## config.mk

```make
export PLATFORM = ihp-sg13g2
export DESIGN_NAME = stl_stream_unloader
export DESIGN_NICKNAME = d
export VERILOG_FILES = /design/src/rtl/stl_stream_unloader.sv
export SDC_FILE = /design/constraint.sdc
export NUM_CORES = 1
export LEC_CHECK = 0
export BUFFER_PORTS_ARGS = -buffer_cell sg13g2_buf_2
export CAP_MARGIN = 40
export CORE_UTILIZATION = 50
export DETAILED_ROUTE_END_ITERATION = 8
export PLACE_DENSITY = 0.78
export REMOVE_ABC_BUFFERS = 1
export SETUP_SLACK_MARGIN = 0.1
export SLEW_MARGIN = 0
export SYNTH_ARGS = -nofsm -noshare
export SYNTH_HDL_FRONTEND = slang
export SYNTH_SLANG_ARGS = --single-unit
```

## constraint.sdc

```tcl
create_clock -name clk -period 1.8 [get_ports clk]
set_input_delay 0.27 -clock clk [delete_from_list [all_inputs] [get_ports clk]]
set_output_delay 0.27 -clock clk [all_outputs]
set_load 0.005 [all_outputs]
```

## src/rtl/stl_stream_unloader.sv

```systemverilog
// Serializes a triangle mesh from word memory as a binary STL byte stream.
// Define STL_NORMAL_PASS_EN to fetch per-triangle normals from memory (12-word records).
module stl_stream_unloader #(
  parameter int unsigned        ADDR_W     = 16,
  parameter logic [ADDR_W-1:0]  COUNT_ADDR = 16'h8001,
  parameter logic [ADDR_W-1:0]  BASE_ADDR  = 16'h800B,
  parameter logic [7:0]         HDR_BYTE   = 8'h00
) (
  input  logic              clk,
  input  logic              reset,
  input  logic              start,
  output logic              busy,
  output logic              done,
  output logic              mem_rd,
  output logic [ADDR_W-1:0] mem_addr,
  input  logic [31:0]       mem_rdata,
  output logic [7:0]        tx_data,
  output logic              tx_valid,
  input  logic              tx_ready
);

`ifdef STL_NORMAL_PASS_EN
  localparam int unsigned NumWords = 12;
`else
  localparam int unsigned NumWords = 9;
`endif
  localparam logic [3:0] LastWord = 4'(NumWords - 1);

  typedef enum logic [3:0] {
    StIdle, StHdr, StCntRd, StCntLat, StCntTx, StNrm, StWRd, StWLat, StWTx, StAttr, StFin
  } state_e;

  state_e            state_q, state_d;
  logic [6:0]        bcnt_q, bcnt_d;
  logic [31:0]       sh_q, sh_d;
  logic [31:0]       cnt_q, cnt_d;
  logic [31:0]       tri_q, tri_d;
  logic [3:0]        widx_q, widx_d;
  logic [ADDR_W-1:0] ptr_q, ptr_d;
  logic [ADDR_W-1:0] addr_q, addr_d;
  logic              hs;

  assign hs       = tx_valid && tx_ready;
  assign mem_addr = addr_q;
  assign busy     = (state_q != StIdle) && (state_q != StFin);

  always_ff @(posedge clk) begin
    if (reset) begin
      state_q <= StIdle;
      bcnt_q  <= '0;
      sh_q    <= '0;
      cnt_q   <= '0;
      tri_q   <= '0;
      widx_q  <= '0;
      ptr_q   <= '0;
      addr_q  <= '0;
    end else begin
      state_q <= state_d;
      bcnt_q  <= bcnt_d;
      sh_q    <= sh_d;
      cnt_q   <= cnt_d;
      tri_q   <= tri_d;
      widx_q  <= widx_d;
      ptr_q   <= ptr_d;
      addr_q  <= addr_d;
    end
  end

  always_comb begin
    state_d  = state_q;
    bcnt_d   = bcnt_q;
    sh_d     = sh_q;
    cnt_d    = cnt_q;
    tri_d    = tri_q;
    widx_d   = widx_q;
    ptr_d    = ptr_q;
    addr_d   = addr_q;
    tx_valid = 1'b0;
    tx_data  = 8'h00;
    mem_rd   = 1'b0;
    done     = 1'b0;

    unique case (state_q)
      StIdle: begin
        if (start) begin
          state_d = StHdr;
          bcnt_d  = '0;
        end
      end
      StHdr: begin
        tx_valid = 1'b1;
        tx_data  = HDR_BYTE;
        if (hs) begin
          bcnt_d = bcnt_q + 7'd1;
          if (bcnt_q == 7'd79) begin
            state_d = StCntRd;
            addr_d  = COUNT_ADDR;
          end
        end
      end
      StCntRd: begin
        mem_rd  = 1'b1;
        state_d = StCntLat;
      end
      StCntLat: begin
        cnt_d   = mem_rdata;
        sh_d    = mem_rdata;
        bcnt_d  = '0;
        state_d = StCntTx;
      end
      StCntTx: begin
        tx_valid = 1'b1;
        tx_data  = sh_q[7:0];
        if (hs) begin
          sh_d   = {8'h00, sh_q[31:8]};
          bcnt_d = bcnt_q + 7'd1;
          if (bcnt_q == 7'd3) begin
            bcnt_d = '0;
            if (cnt_q == 32'd0) begin
              state_d = StFin;
            end else begin
              ptr_d  = BASE_ADDR;
              tri_d  = cnt_q;
              widx_d = '0;
`ifdef STL_NORMAL_PASS_EN
              state_d = StWRd;
              addr_d  = BASE_ADDR;
`else
              state_d = StNrm;
`endif
            end
          end
        end
      end
      // Zero normal: 12 bytes emitted without touching memory.
      StNrm: begin
        tx_valid = 1'b1;
        if (hs) begin
          bcnt_d = bcnt_q + 7'd1;
          if (bcnt_q == 7'd11) begin
            state_d = StWRd;
            addr_d  = ptr_q;
          end
        end
      end
      StWRd: begin
        mem_rd  = 1'b1;
        ptr_d   = ptr_q + 1'b1;
        state_d = StWLat;
      end
      StWLat: begin
        sh_d    = mem_rdata;
        bcnt_d  = '0;
        state_d = StWTx;
      end
      StWTx: begin
        tx_valid = 1'b1;
        tx_data  = sh_q[7:0];
        if (hs) begin
          sh_d   = {8'h00, sh_q[31:8]};
          bcnt_d = bcnt_q + 7'd1;
          if (bcnt_q == 7'd3) begin
            bcnt_d = '0;
            widx_d = widx_q + 4'd1;
            if (widx_q == LastWord) begin
              state_d = StAttr;
            end else begin
              state_d = StWRd;
              addr_d  = ptr_q;
            end
          end
        end
      end
      StAttr: begin
        tx_valid = 1'b1;
        if (hs) begin
          bcnt_d = bcnt_q + 7'd1;
          if (bcnt_q == 7'd1) begin
            bcnt_d = '0;
            tri_d  = tri_q - 32'd1;
            widx_d = '0;
            if (tri_q == 32'd1) begin
              state_d = StFin;
            end else begin
`ifdef STL_NORMAL_PASS_EN
              state_d = StWRd;
              addr_d  = ptr_q;
`else
              state_d = StNrm;
`endif
            end
          end
        end
      end
      StFin: begin
        done    = 1'b1;
        state_d = StIdle;
      end
      default: state_d = StIdle;
    endcase
  end

endmodule

```

==> results of run 1 <==
[power by group through the flow]
| stage | logic, mW | clock network [mW] | registers, mW |
|---|---|---|---|
| after floorplan | 0.917 | 0 | 4.60 |
| after global placement | 1.61 | 0 | 4.59 |
| after detailed placement | 1.63 | 0 | 4.59 |
| after CTS | 1.67 | 3.85 | 4.55 |
| after global routing | 1.92 | 4.00 | 4.57 |
| final | 1.76 | 3.83 | 4.56 |
[flip-flops by register name, summed over array words and instances, names as in the netlist]
signal and flops:
widx_q 4, ptr_q 16, sh_q 32, mem_addr 16
bcnt_q 7, cnt_q 32, tri_q 32, state_q 4
[final timing paths]
check,to,cells after the start
min reg2reg,mem_addr[0],2
max,tx_data[5],6
min,cnt_q[8],3
max reg2reg,sh_q[13],11
[worst reg2reg max path, stage delays in order, from the launching register on]
cell and delay (ns):
dfrbpq_1 0.24, buf_4 0.16, xnor2_1 0.09, nor3_2 0.13, buf_1 0.15, a21oi_1 0.13
buf_8 0.12, buf_2 0.13, buf_1 0.12, a21oi_1 0.08, a21oi_1 0.05, nor2_1 0.07
[synth_stat cells (4+ instances only)]
cell type    n  area share (%)
inv_1       25            0.90
nand2_1    148             7.1
a22oi_1     28             2.0
nand4_1     26             1.9
buf_4       12             1.1
nor3_2       4            0.43
buf_2       29             1.7
nor4_1      21             1.5
a21o_1      11            0.92
nor2_1      83             4.0
nand2b_1     9            0.54
or3_1        4            0.33
nor3_1      28             1.7
and2_1      35             2.1
and3_1       5            0.42
buf_1       45             2.1
nand3_1     22             1.3
mux2_1      10             1.2
buf_8        9             1.4
o21ai_1     78             4.7
or2_1       18             1.1
nor4_2       8             1.1
a221oi_1     5            0.48
nor2b_1      9            0.54
dfrbpq_1   143              46
a21oi_1    181              11
[kinds of logic after synthesis]
logic type	Yosys count	synth area share, %
compound gates	306	19.1
xor+xnor	3	0.287
buf+inv	123	8.01
flops	143	46.1
mux	10	1.19
other cells	1	0.0478
simple gates	435	25.2
[metal layers]
layer,GRT usage (%),vias to the layer above
Metal5,0,-
Metal4,0.241,4
Metal3,15.3,270
Metal2,23.9,3695
Metal1,-,4121
[final cells by class]
class | instances | area, sq um | area share [%]
clock buffers | 49 | 1500 | 8.17
clock inverters | 15 | 81.6 | 0.443
inverters | 25 | 136 | 0.739
multi-input cells | 754 | 7010 | 38.1
flip-flops and latches | 143 | 7010 | 38.1
tie cells | 143 | 1040 | 5.64
repair buffers | 197 | 1630 | 8.88
[what timing repair did]
action	in CTS	in global routing
resized for setup	3	13
setup endpoints to repair	7	63
setup buffers	1	7
cloned	0	0
pin swaps	1	4
==> flow_metrics.tcl, run 1 <==
set metrics [dict create \
    die_area_sq_mm 0.0438 \
    portBuffers 63 \
    htree_levels 5 \
    rows 45 \
    crit_family "buffers and inverters" \
    yosys_most_used_dff "dfrbpq_1" \
    wl_per_cell_um 24.1 \
    dp.cells 1254 \
    hold_class "input pin to flop" \
    fp.dieW_um 209 \
    cp_slowest_cell "dfrbpq_1" \
    wl_metal2_um 16300 \
    power_mw 10.1 \
    antenna_cells 0 \
    drc 0 \
    top_layer "Metal5" \
    slew_headroom_pct 84.5 \
    clock_latency_ns 0.37 \
    clock-sinks 143 \
    p_sw_mw 2.39 \
    yosysSeqAreaShare_pct 46.1 \
    grt-ovfl-total 0 \
    violations "fanout limit" \
    setup_viol 0 \
    layout-drive-gt1-share_pct 12.5 \
    timing.final.ws_setup_ns 0.179 \
    internal_power_mw 7.76 \
    place_congestion 0.489 \
    worst_pin_slew_ns 0.389 \
    dp_hpwl_um 24300 \
    grt_max_degree 17 \
    maxCapViolations 0 \
    clk_pin_slew_ns 0.02 \
    drv_slew 0 \
    core_area_sq_mm 0.0296 \
    postCtsHoldBufs 0 \
    power_density_mw_per_mm2 551 \
    grt_pass1_vias 7986 \
    fin_area_sq_mm 0.0184 \
    postLayoutCoreUtil_pct 62.3 \
    wl_metal4_um 1590 \
    grt_pass1_wl_um 50500 \
    slowest_delay_ns 0.24 \
    io-pin-count 64 \
    hold_viol 0 \
    start_util_pct 51.4 \
    rrSetupSlack_ns 0.20 \
    layout_commonest_cell "a21oi_1" \
    cp_data_arrival_time_ns 1.35 \
    root_buffer "buf_8" \
    hp-start "mem_rdata[8]" \
    stdcell_count 1326 \
    cts_tree "done" \
    critical_path_class "flop to primary output" \
    drtPass1Iterations 5 \
    antenna_found_initial 0 \
    r2r_start "state_q[2]" \
    switching_share_pct 23.6 \
    synth_seq_cells 143 \
    fin_crit_sh_pct 90.1 \
    cp-end-kind "primary output" \
    max_freq_ghz 0.617 \
    pwr-share-clk_pct 37.7 \
    path_buf_inv 3 \
    finClkSkew_ns 0.00766 \
    seq_power_share_pct 44.9 \
    finalWirelength_um 31900 \
    syn_area_per_cell_sq_um 14.9 \
    rsz0062_at_grt "false" \
    whs_ns 0.0830 \
    min_period_ns 1.62 \
    p_comb_share_pct 17.4 \
    cts_buffers 49 \
    max-vdd-ir-drop_uv 25100 \
    p_leak_nw 786 \
    fin_setup_tns_ns 0 \
    drt_iter0_markers 546 \
    startpoint "state_q[2]" \
    area_growth_syn_to_layout_pct 21.1 \
    fillCellCount 1583 \
    ant_nets 0 \
    synth_warnings 1 \
    pre_cts_ws_ns 0.146 \
    most-common-layout-cells "a21oi_1, nand2_1, tiehi" \
    worstPathCellList "buf_4 -> xnor2_1 -> nor3_2 -> buf_1 -> and2_1 -> buf_2" \
    cp-start-kind "flop" \
    cts_buffer_depth 3 \
    num_tap_cells 0 \
    synth_area_sq_mm 0.0152 \
    synth_cells 1021 \
    status "finished with violations" \
    nets 1349 \
    die_height_um 209 \
    fanout_violations 1 \
    post_dp_cell_area_sq_mm 0.0167 \
    vias_per_cell 6.10 \
    vias 8090 \
    routed-wl-metal3_um 14100 \
    cp.required_ns 1.53 \
    cp_max_fo 8 \
    grt_use_total_pct 9.63 \
    synth_cell_type_count 39 \
]
(Power assumes the default switching activity.)
==> inputs of run 2 (changes only) <==
--- a/config.mk
+++ b/config.mk
@@ -7,11 +7,14 @@
 export LEC_CHECK = 0
 export BUFFER_PORTS_ARGS = -buffer_cell sg13g2_buf_2
 export CAP_MARGIN = 40
-export CORE_UTILIZATION = 50
+export CELL_PAD_IN_SITES_DETAIL_PLACEMENT = 2
+export CELL_PAD_IN_SITES_GLOBAL_PLACEMENT = 2
+export CORE_UTILIZATION = 40
 export DETAILED_ROUTE_END_ITERATION = 8
-export PLACE_DENSITY = 0.78
+export PLACE_DENSITY = 0.9
 export REMOVE_ABC_BUFFERS = 1
 export SETUP_SLACK_MARGIN = 0.1
+export SKIP_LAST_GASP = 1
 export SLEW_MARGIN = 0
 export SYNTH_ARGS = -nofsm -noshare
 export SYNTH_HDL_FRONTEND = slang
==> flow_metrics.tcl, run 2 (synthesis results as in run 1) <==
set metrics [dict create \
    layout_commonest_cell "a21oi_1" \
    die_area_sq_mm 0.0529 \
    clock-sinks 143 \
    cp.required_ns 2.05 \
    post_dp_cell_area_sq_mm 0.0169 \
    grtUsagemetal4_pct 1.12 \
    vias 10300 \
    largestRegisters "cnt_q (32), sh_q (32), tri_q (32)" \
    antenna_cells 0 \
    core_area_sq_mm 0.0375 \
    layout-drive-gt1-share_pct 15.5 \
    start_util_pct 40.6 \
    hold_viol 0 \
    vias_per_cell 7.38 \
    violations "fanout limit" \
    cts_tree "done" \
    max-vdd-ir-drop_uv 9930 \
    grt_pass1_wl_um 80300 \
    dp.cells 1277 \
    finalWirelength_um 61800 \
    clk_pin_slew_ns 0.04 \
    cp-end-kind "flop" \
    area_growth_syn_to_layout_pct 26.2 \
    postCtsHoldBufs 0 \
    cp_max_fo 7 \
    critical_path_class "flop to flop" \
    rsz0062_at_grt "true" \
    nets 1414 \
    cp-start-kind "flop" \
    stdcell_count 1391 \
    io-pin-count 64 \
    root_buffer "buf_8" \
    drt_iter0_markers 1024 \
    grt_pass1_vias 9837 \
    most-common-layout-cells "a21oi_1, buf_1, nand2_1" \
    top_usage_layer "Metal2" \
    drtPass1Iterations 5 \
    grt_max_degree 17 \
    status "finished with violations" \
    cts_buffers 49 \
    slew_headroom_pct 79.3 \
    worstHoldPathCells 3 \
    p_leak_nw 1220 \
    drc 0 \
    place_congestion 0.480 \
    fanout_violations 1 \
    ant_nets 0 \
    antenna_found_initial 0 \
    power_mw 11.2 \
    max_freq_ghz 0.563 \
    num_tap_cells 0 \
    htree_levels 5 \
    maxCapViolations 0 \
    setup_viol 0 \
    grt_use_total_pct 13.5 \
    rows 51 \
    grt-ovfl-total 0 \
    postLayoutCoreUtil_pct 51.2 \
    cp_data_arrival_time_ns 2.03 \
    grt_use_metal2_pct 36.3 \
    dp_hpwl_um 30300 \
    fin_crit_sh_pct 98.7 \
    hold_class "input pin to flop" \
    wl_per_cell_um 44.4 \
    worst_pin_slew_ns 0.520 \
    cts_buffer_depth 3 \
    clock_latency_ns 0.39 \
    drv_slew 0 \
    r2r_cells 11 \
    use_metal3_pct 18.7 \
    fillCellCount 2427 \
    whs_ns 0.0871 \
    power_density_mw_per_mm2 585 \
    die_height_um 230 \
    fin_area_sq_mm 0.0192 \
    min_period_ns 1.78 \
    fp.dieW_um 230 \
    portBuffers 63 \
    finClkSkew_ns 0.0182 \
]
==> run 2: cell types whose count changed in the layout (fill, tap and decap cells not counted), moves of 4 or more <==
cell / before / now
buf_1: 110 / 148
buf_2: 80 / 93
buf_8: 34 / 42
buf_4: 6 / 12
dfrbpq_1: 142 / 138
dfrbpq_2: 1 / 5
==> run 2: worst paths after layout <==
| check | startpoint | endpoint | slack [ns] |
|---|---|---|---|
| setup reg to reg | state_q[2] | tri_q[29] | 0.02 |
| hold reg to reg | mem_addr[3] | mem_addr[3] | 0.31 |
| setup / recovery | state_q[2] | tri_q[29] | 0.02 |
| hold / removal | mem_rdata[5] | cnt_q[5] | 0.09 |
==> run 2: routing by layer <==
metal	up-vias	routed length, um
Metal5	-	48
Metal4	11	5970
Metal3	655	23800
Metal2	5356	31900
Metal1	4243	-
==> run 2: worst max-delay path, stage by stage, from the launching register on <==
cell,delay [ns]
dfrbpq_2,0.24
buf_8,0.10
buf_1,0.14
inv_1,0.11
nor3_2,0.18
and2_2,0.17
a22oi_1,0.12
buf_2,0.14
buf_8,0.10
buf_4,0.09
o21ai_1,0.16
a21oi_2,0.09
==> run 2: timing repair <==
action / 4_1_cts / 5_1_grt
setup buffers: 10 / 40
setup endpoints to repair: 71 / 124
pin swaps: 7 / 25
gates resized for setup: 14 / 39
cloned: 0 / 0
hold endpoints to repair: 0 / 0
==> run 2: stage by stage <==
step	worst slack (ns)	TNS [ns]
after floorplan	-0.803	-65.98
after global placement	0.131	0
after detailed placement	0.0616	0
after CTS	0.100	0
after global routing	-0.0633	-0.235
final	0.0235	0
==> run 2: power breakdown <==
| group | switching (mW) | internal, mW | total, mW |
|---|---|---|---|
| Sequential | 0.119 | 4.47 | 4.59 |
| Clock | 1.46 | 2.67 | 4.13 |
| Combinational | 1.62 | 0.872 | 2.49 |
==> run 2: layout make-up <==
| type | instances | area, sq um | share of cell area, % |
|---|---|---|---|
| inverters | 25 | 136 | 0.709 |
| multi-input cells | 754 | 7100 | 37.0 |
| clock inverters | 15 | 81.6 | 0.426 |
| clock buffers | 49 | 1500 | 7.84 |
| flip-flops and latches | 143 | 7010 | 36.6 |
| tie cells | 143 | 1040 | 5.41 |
| repair buffers | 262 | 2300 | 12.0 |
==> inputs of run 3 (changes only) <==
--- a/config.mk
+++ b/config.mk
@@ -5,13 +5,14 @@
 export SDC_FILE = /design/constraint.sdc
 export NUM_CORES = 1
 export LEC_CHECK = 0
+export ABC_AREA = 1
 export BUFFER_PORTS_ARGS = -buffer_cell sg13g2_buf_2
 export CAP_MARGIN = 40
 export CELL_PAD_IN_SITES_DETAIL_PLACEMENT = 2
 export CELL_PAD_IN_SITES_GLOBAL_PLACEMENT = 2
-export CORE_UTILIZATION = 40
+export CORE_UTILIZATION = 39
 export DETAILED_ROUTE_END_ITERATION = 8
-export PLACE_DENSITY = 0.9
+export PLACE_DENSITY_LB_ADDON = 0.3
 export REMOVE_ABC_BUFFERS = 1
 export SETUP_SLACK_MARGIN = 0.1
 export SKIP_LAST_GASP = 1
==> flow_metrics.tcl, run 3 <==
set metrics [dict create \
    status "finished with violations" \
    violations "fanout limit" \
    rows 49 \
    clk_pin_slew_ns 0.03 \
    stdcell_count 1327 \
    cp_slowest_cell "dfrbpq_2" \
    area_growth_syn_to_layout_pct 28.5 \
    cp_data_arrival_time_ns 2.01 \
    slew_headroom_pct 86.6 \
    clock-sinks 143 \
    synth_cells 981 \
    routed-wl-metal3_um 17100 \
    antenna_found_initial 0 \
    core_area_sq_mm 0.0350 \
    slowest_delay_ns 0.20 \
    synthTopCellsByCount "a21oi_1, dfrbpq_1, nor2_1" \
    fanout_violations 1 \
    clock_latency_ns 0.38 \
    layout-drive-gt1-share_pct 14.8 \
    wl_metal4_um 1770 \
    cts_buffer_depth 3 \
    wl_metal2_um 25200 \
    cp-end-kind "flop" \
    yosysTopAreaCell "dfrbpq_1" \
    postCtsHoldBufs 0 \
    grt_pass1_vias 8471 \
    crit_top_cell "nand2_2" \
    die_height_um 224 \
    drt_iter0_markers 591 \
    min_period_ns 1.77 \
    root_buffer "buf_8" \
    synth_comb_area_leader "simple AND/OR/NAND/NOR gates" \
    r2r_cells 17 \
    layout_commonest_cell "a21oi_1" \
    worst_pin_slew_ns 0.336 \
    cp-start-kind "flop" \
    dp.cells 1240 \
    grt-ovfl-total 0 \
    yosysSeqAreaShare_pct 50.1 \
    path_buf_inv 7 \
    finalWirelength_um 44100 \
    wl_per_cell_um 33.2 \
    worstPathCellList "inv_4 -> nand2_2 -> inv_1 -> nand2_2 -> inv_2 -> nor2_1 -> inv_1 -> nor2_2 -> nor2_2 -> nand4_1 -> nand3_1 -> nand2_2 -> buf_8 -> inv_8 -> buf_1 -> o21ai_1 -> nor2_1" \
    grt_max_degree 17 \
    p_leak_nw 1130 \
    maxCapViolations 0 \
    worstHoldPathCells 3 \
    max-vdd-ir-drop_uv 11200 \
    antenna_cells 0 \
    fin_setup_tns_ns 0 \
    fin_crit_sh_pct 98.1 \
    portBuffers 63 \
    nets 1350 \
    synth_xor_area_share_pct 0.104 \
    vias 8274 \
    grt_pass1_wl_um 60200 \
    power_density_mw_per_mm2 685 \
    htree_levels 5 \
    vias_per_cell 6.24 \
    crit_family "simple AND/OR/NAND/NOR gates" \
    synth_area_sq_mm 0.0140 \
    grt_use_total_pct 10.2 \
    cts_tree "done" \
    dp_hpwl_um 27200 \
    max_freq_ghz 0.566 \
    syn_area_per_cell_sq_um 14.3 \
    drtPass1Iterations 4 \
    setup_viol 0 \
    synth_most_common_cell "a21oi_1" \
    cp_max_fo 8 \
    io-pin-count 64 \
    critical_path_class "flop to flop" \
    synth_cell_type_count 31 \
    cts_buffers 49 \
    synth.area.top_cells "dfrbpq_1, a21oi_1, o21ai_1" \
    place_congestion 0.495 \
    postLayoutCoreUtil_pct 51.3 \
    start_util_pct 39.9 \
    fp.dieW_um 224 \
    finClkSkew_ns 0.0185 \
    hold_class "input pin to flop" \
    cp.required_ns 2.04 \
    ant_nets 0 \
    synth-simple-area-share_pct 20.9 \
    die_area_sq_mm 0.0503 \
    synth_seq_cells 143 \
    critical_path_depth 17 \
    synth-compound-area-share_pct 19.1 \
    largestRegisters "cnt_q (32), sh_q (32), tri_q (32)" \
    rsz0062_at_grt "true" \
    drc 0 \
    hold_viol 0 \
    muxShareOfSynthArea_pct 1.04 \
    yosys_most_used_dff "dfrbpq_1" \
    synth_warnings 1 \
    num_tap_cells 0 \
    synth_top_area_share_pct 50.1 \
    drv_slew 0 \
    most-common-layout-cells "a21oi_1, tiehi, dfrbpq_1" \
]
[run 3: cell types whose count changed after synthesis, sizes merged, moves of 10 or more]
cell and delta:
a21o -10, a21oi -28, a22oi -11, and2 -31, buf -42, inv +109, nand2 -75, nand4 -19
nor2 +52, nor3 +17, nor4 -14, o21ai +39, or2 -18
[run 3: power breakdown]
group | switching [mW] | internal, mW
clock | 1.30 | 2.66
combinational | 2.01 | 1.10
sequential | 0.211 | 5.01
total | 3.52 | 8.78
[run 3: worst reg2reg max path, stage delays in order (launching register included)]
cell	delay, ns
dfrbpq_2	0.20
inv_4	0.05
nand2_2	0.09
inv_1	0.08
nand2_2	0.09
inv_2	0.06
nor2_1	0.05
inv_1	0.06
nor2_2	0.06
nor2_2	0.08
nand4_1	0.15
nand3_1	0.13
nand2_2	0.08
buf_8	0.11
inv_8	0.04
buf_1	0.10
o21ai_1	0.10
nor2_1	0.10
[run 3: metrics by stage]
step / setup WS [ns] / instance area [sq um] / hold WS, ns / total power [mW]
6_report: 0.0336 / 18000 / 0.127 / 12.3
4_1_cts: 0.0864 / 17600 / 0.0993 / 11.9
3_3_place_gp: 0.0301 / 16000 / 0.280 / 7.74
3_5_place_dp: -0.0554 / 16000 / 0.290 / 7.83
2_1_floorplan: -1.15 / 14600 / 0.271 / 6.79
5_1_grt: -0.0681 / 18000 / 0.0933 / 12.8
[run 3: worst paths after layout]
check                                   from           end  slack [ns]
worst max-delay path              state_q[2]  mem_addr[15]        0.03
worst min-delay path            mem_rdata[9]      cnt_q[9]        0.13
worst max register to register    state_q[2]  mem_addr[15]        0.03
worst min register to register      sh_q[23]      sh_q[23]        0.30
[run 3: area by class of cell]
type / count / area [sq um]
timing repair buffer: 195 / 1640
tie: 143 / 1040
inverter: 134 / 766
clock buffer: 49 / 1500
clock inverter: 15 / 81.6
fill: 2298 / 17100
multi-input combinational: 648 / 5930
sequential: 143 / 7010
[run 3: repair_timing]
item,4_1_cts,5_1_grt
pin swaps,2,16
setup buffers,3,20
cloned,0,0
setup endpoints to repair,29,110
resized for setup,12,43
[run 3: cells by family after synthesis]
kind of cell,count (synthesis)
other cells,1
buf+inv,189
xor+xnor,1
mux,8
flops,143
simple gates,348
compound gates,291
[run 3: per-layer routing]
metal   GRT usage (%)  share of wire (%)  up-vias
Metal1              -                  -     3914
Metal2           27.2                 57     4100
Metal3           14.8                 39      256
Metal4          0.199                4.0        4
Metal5              0               0.13        -
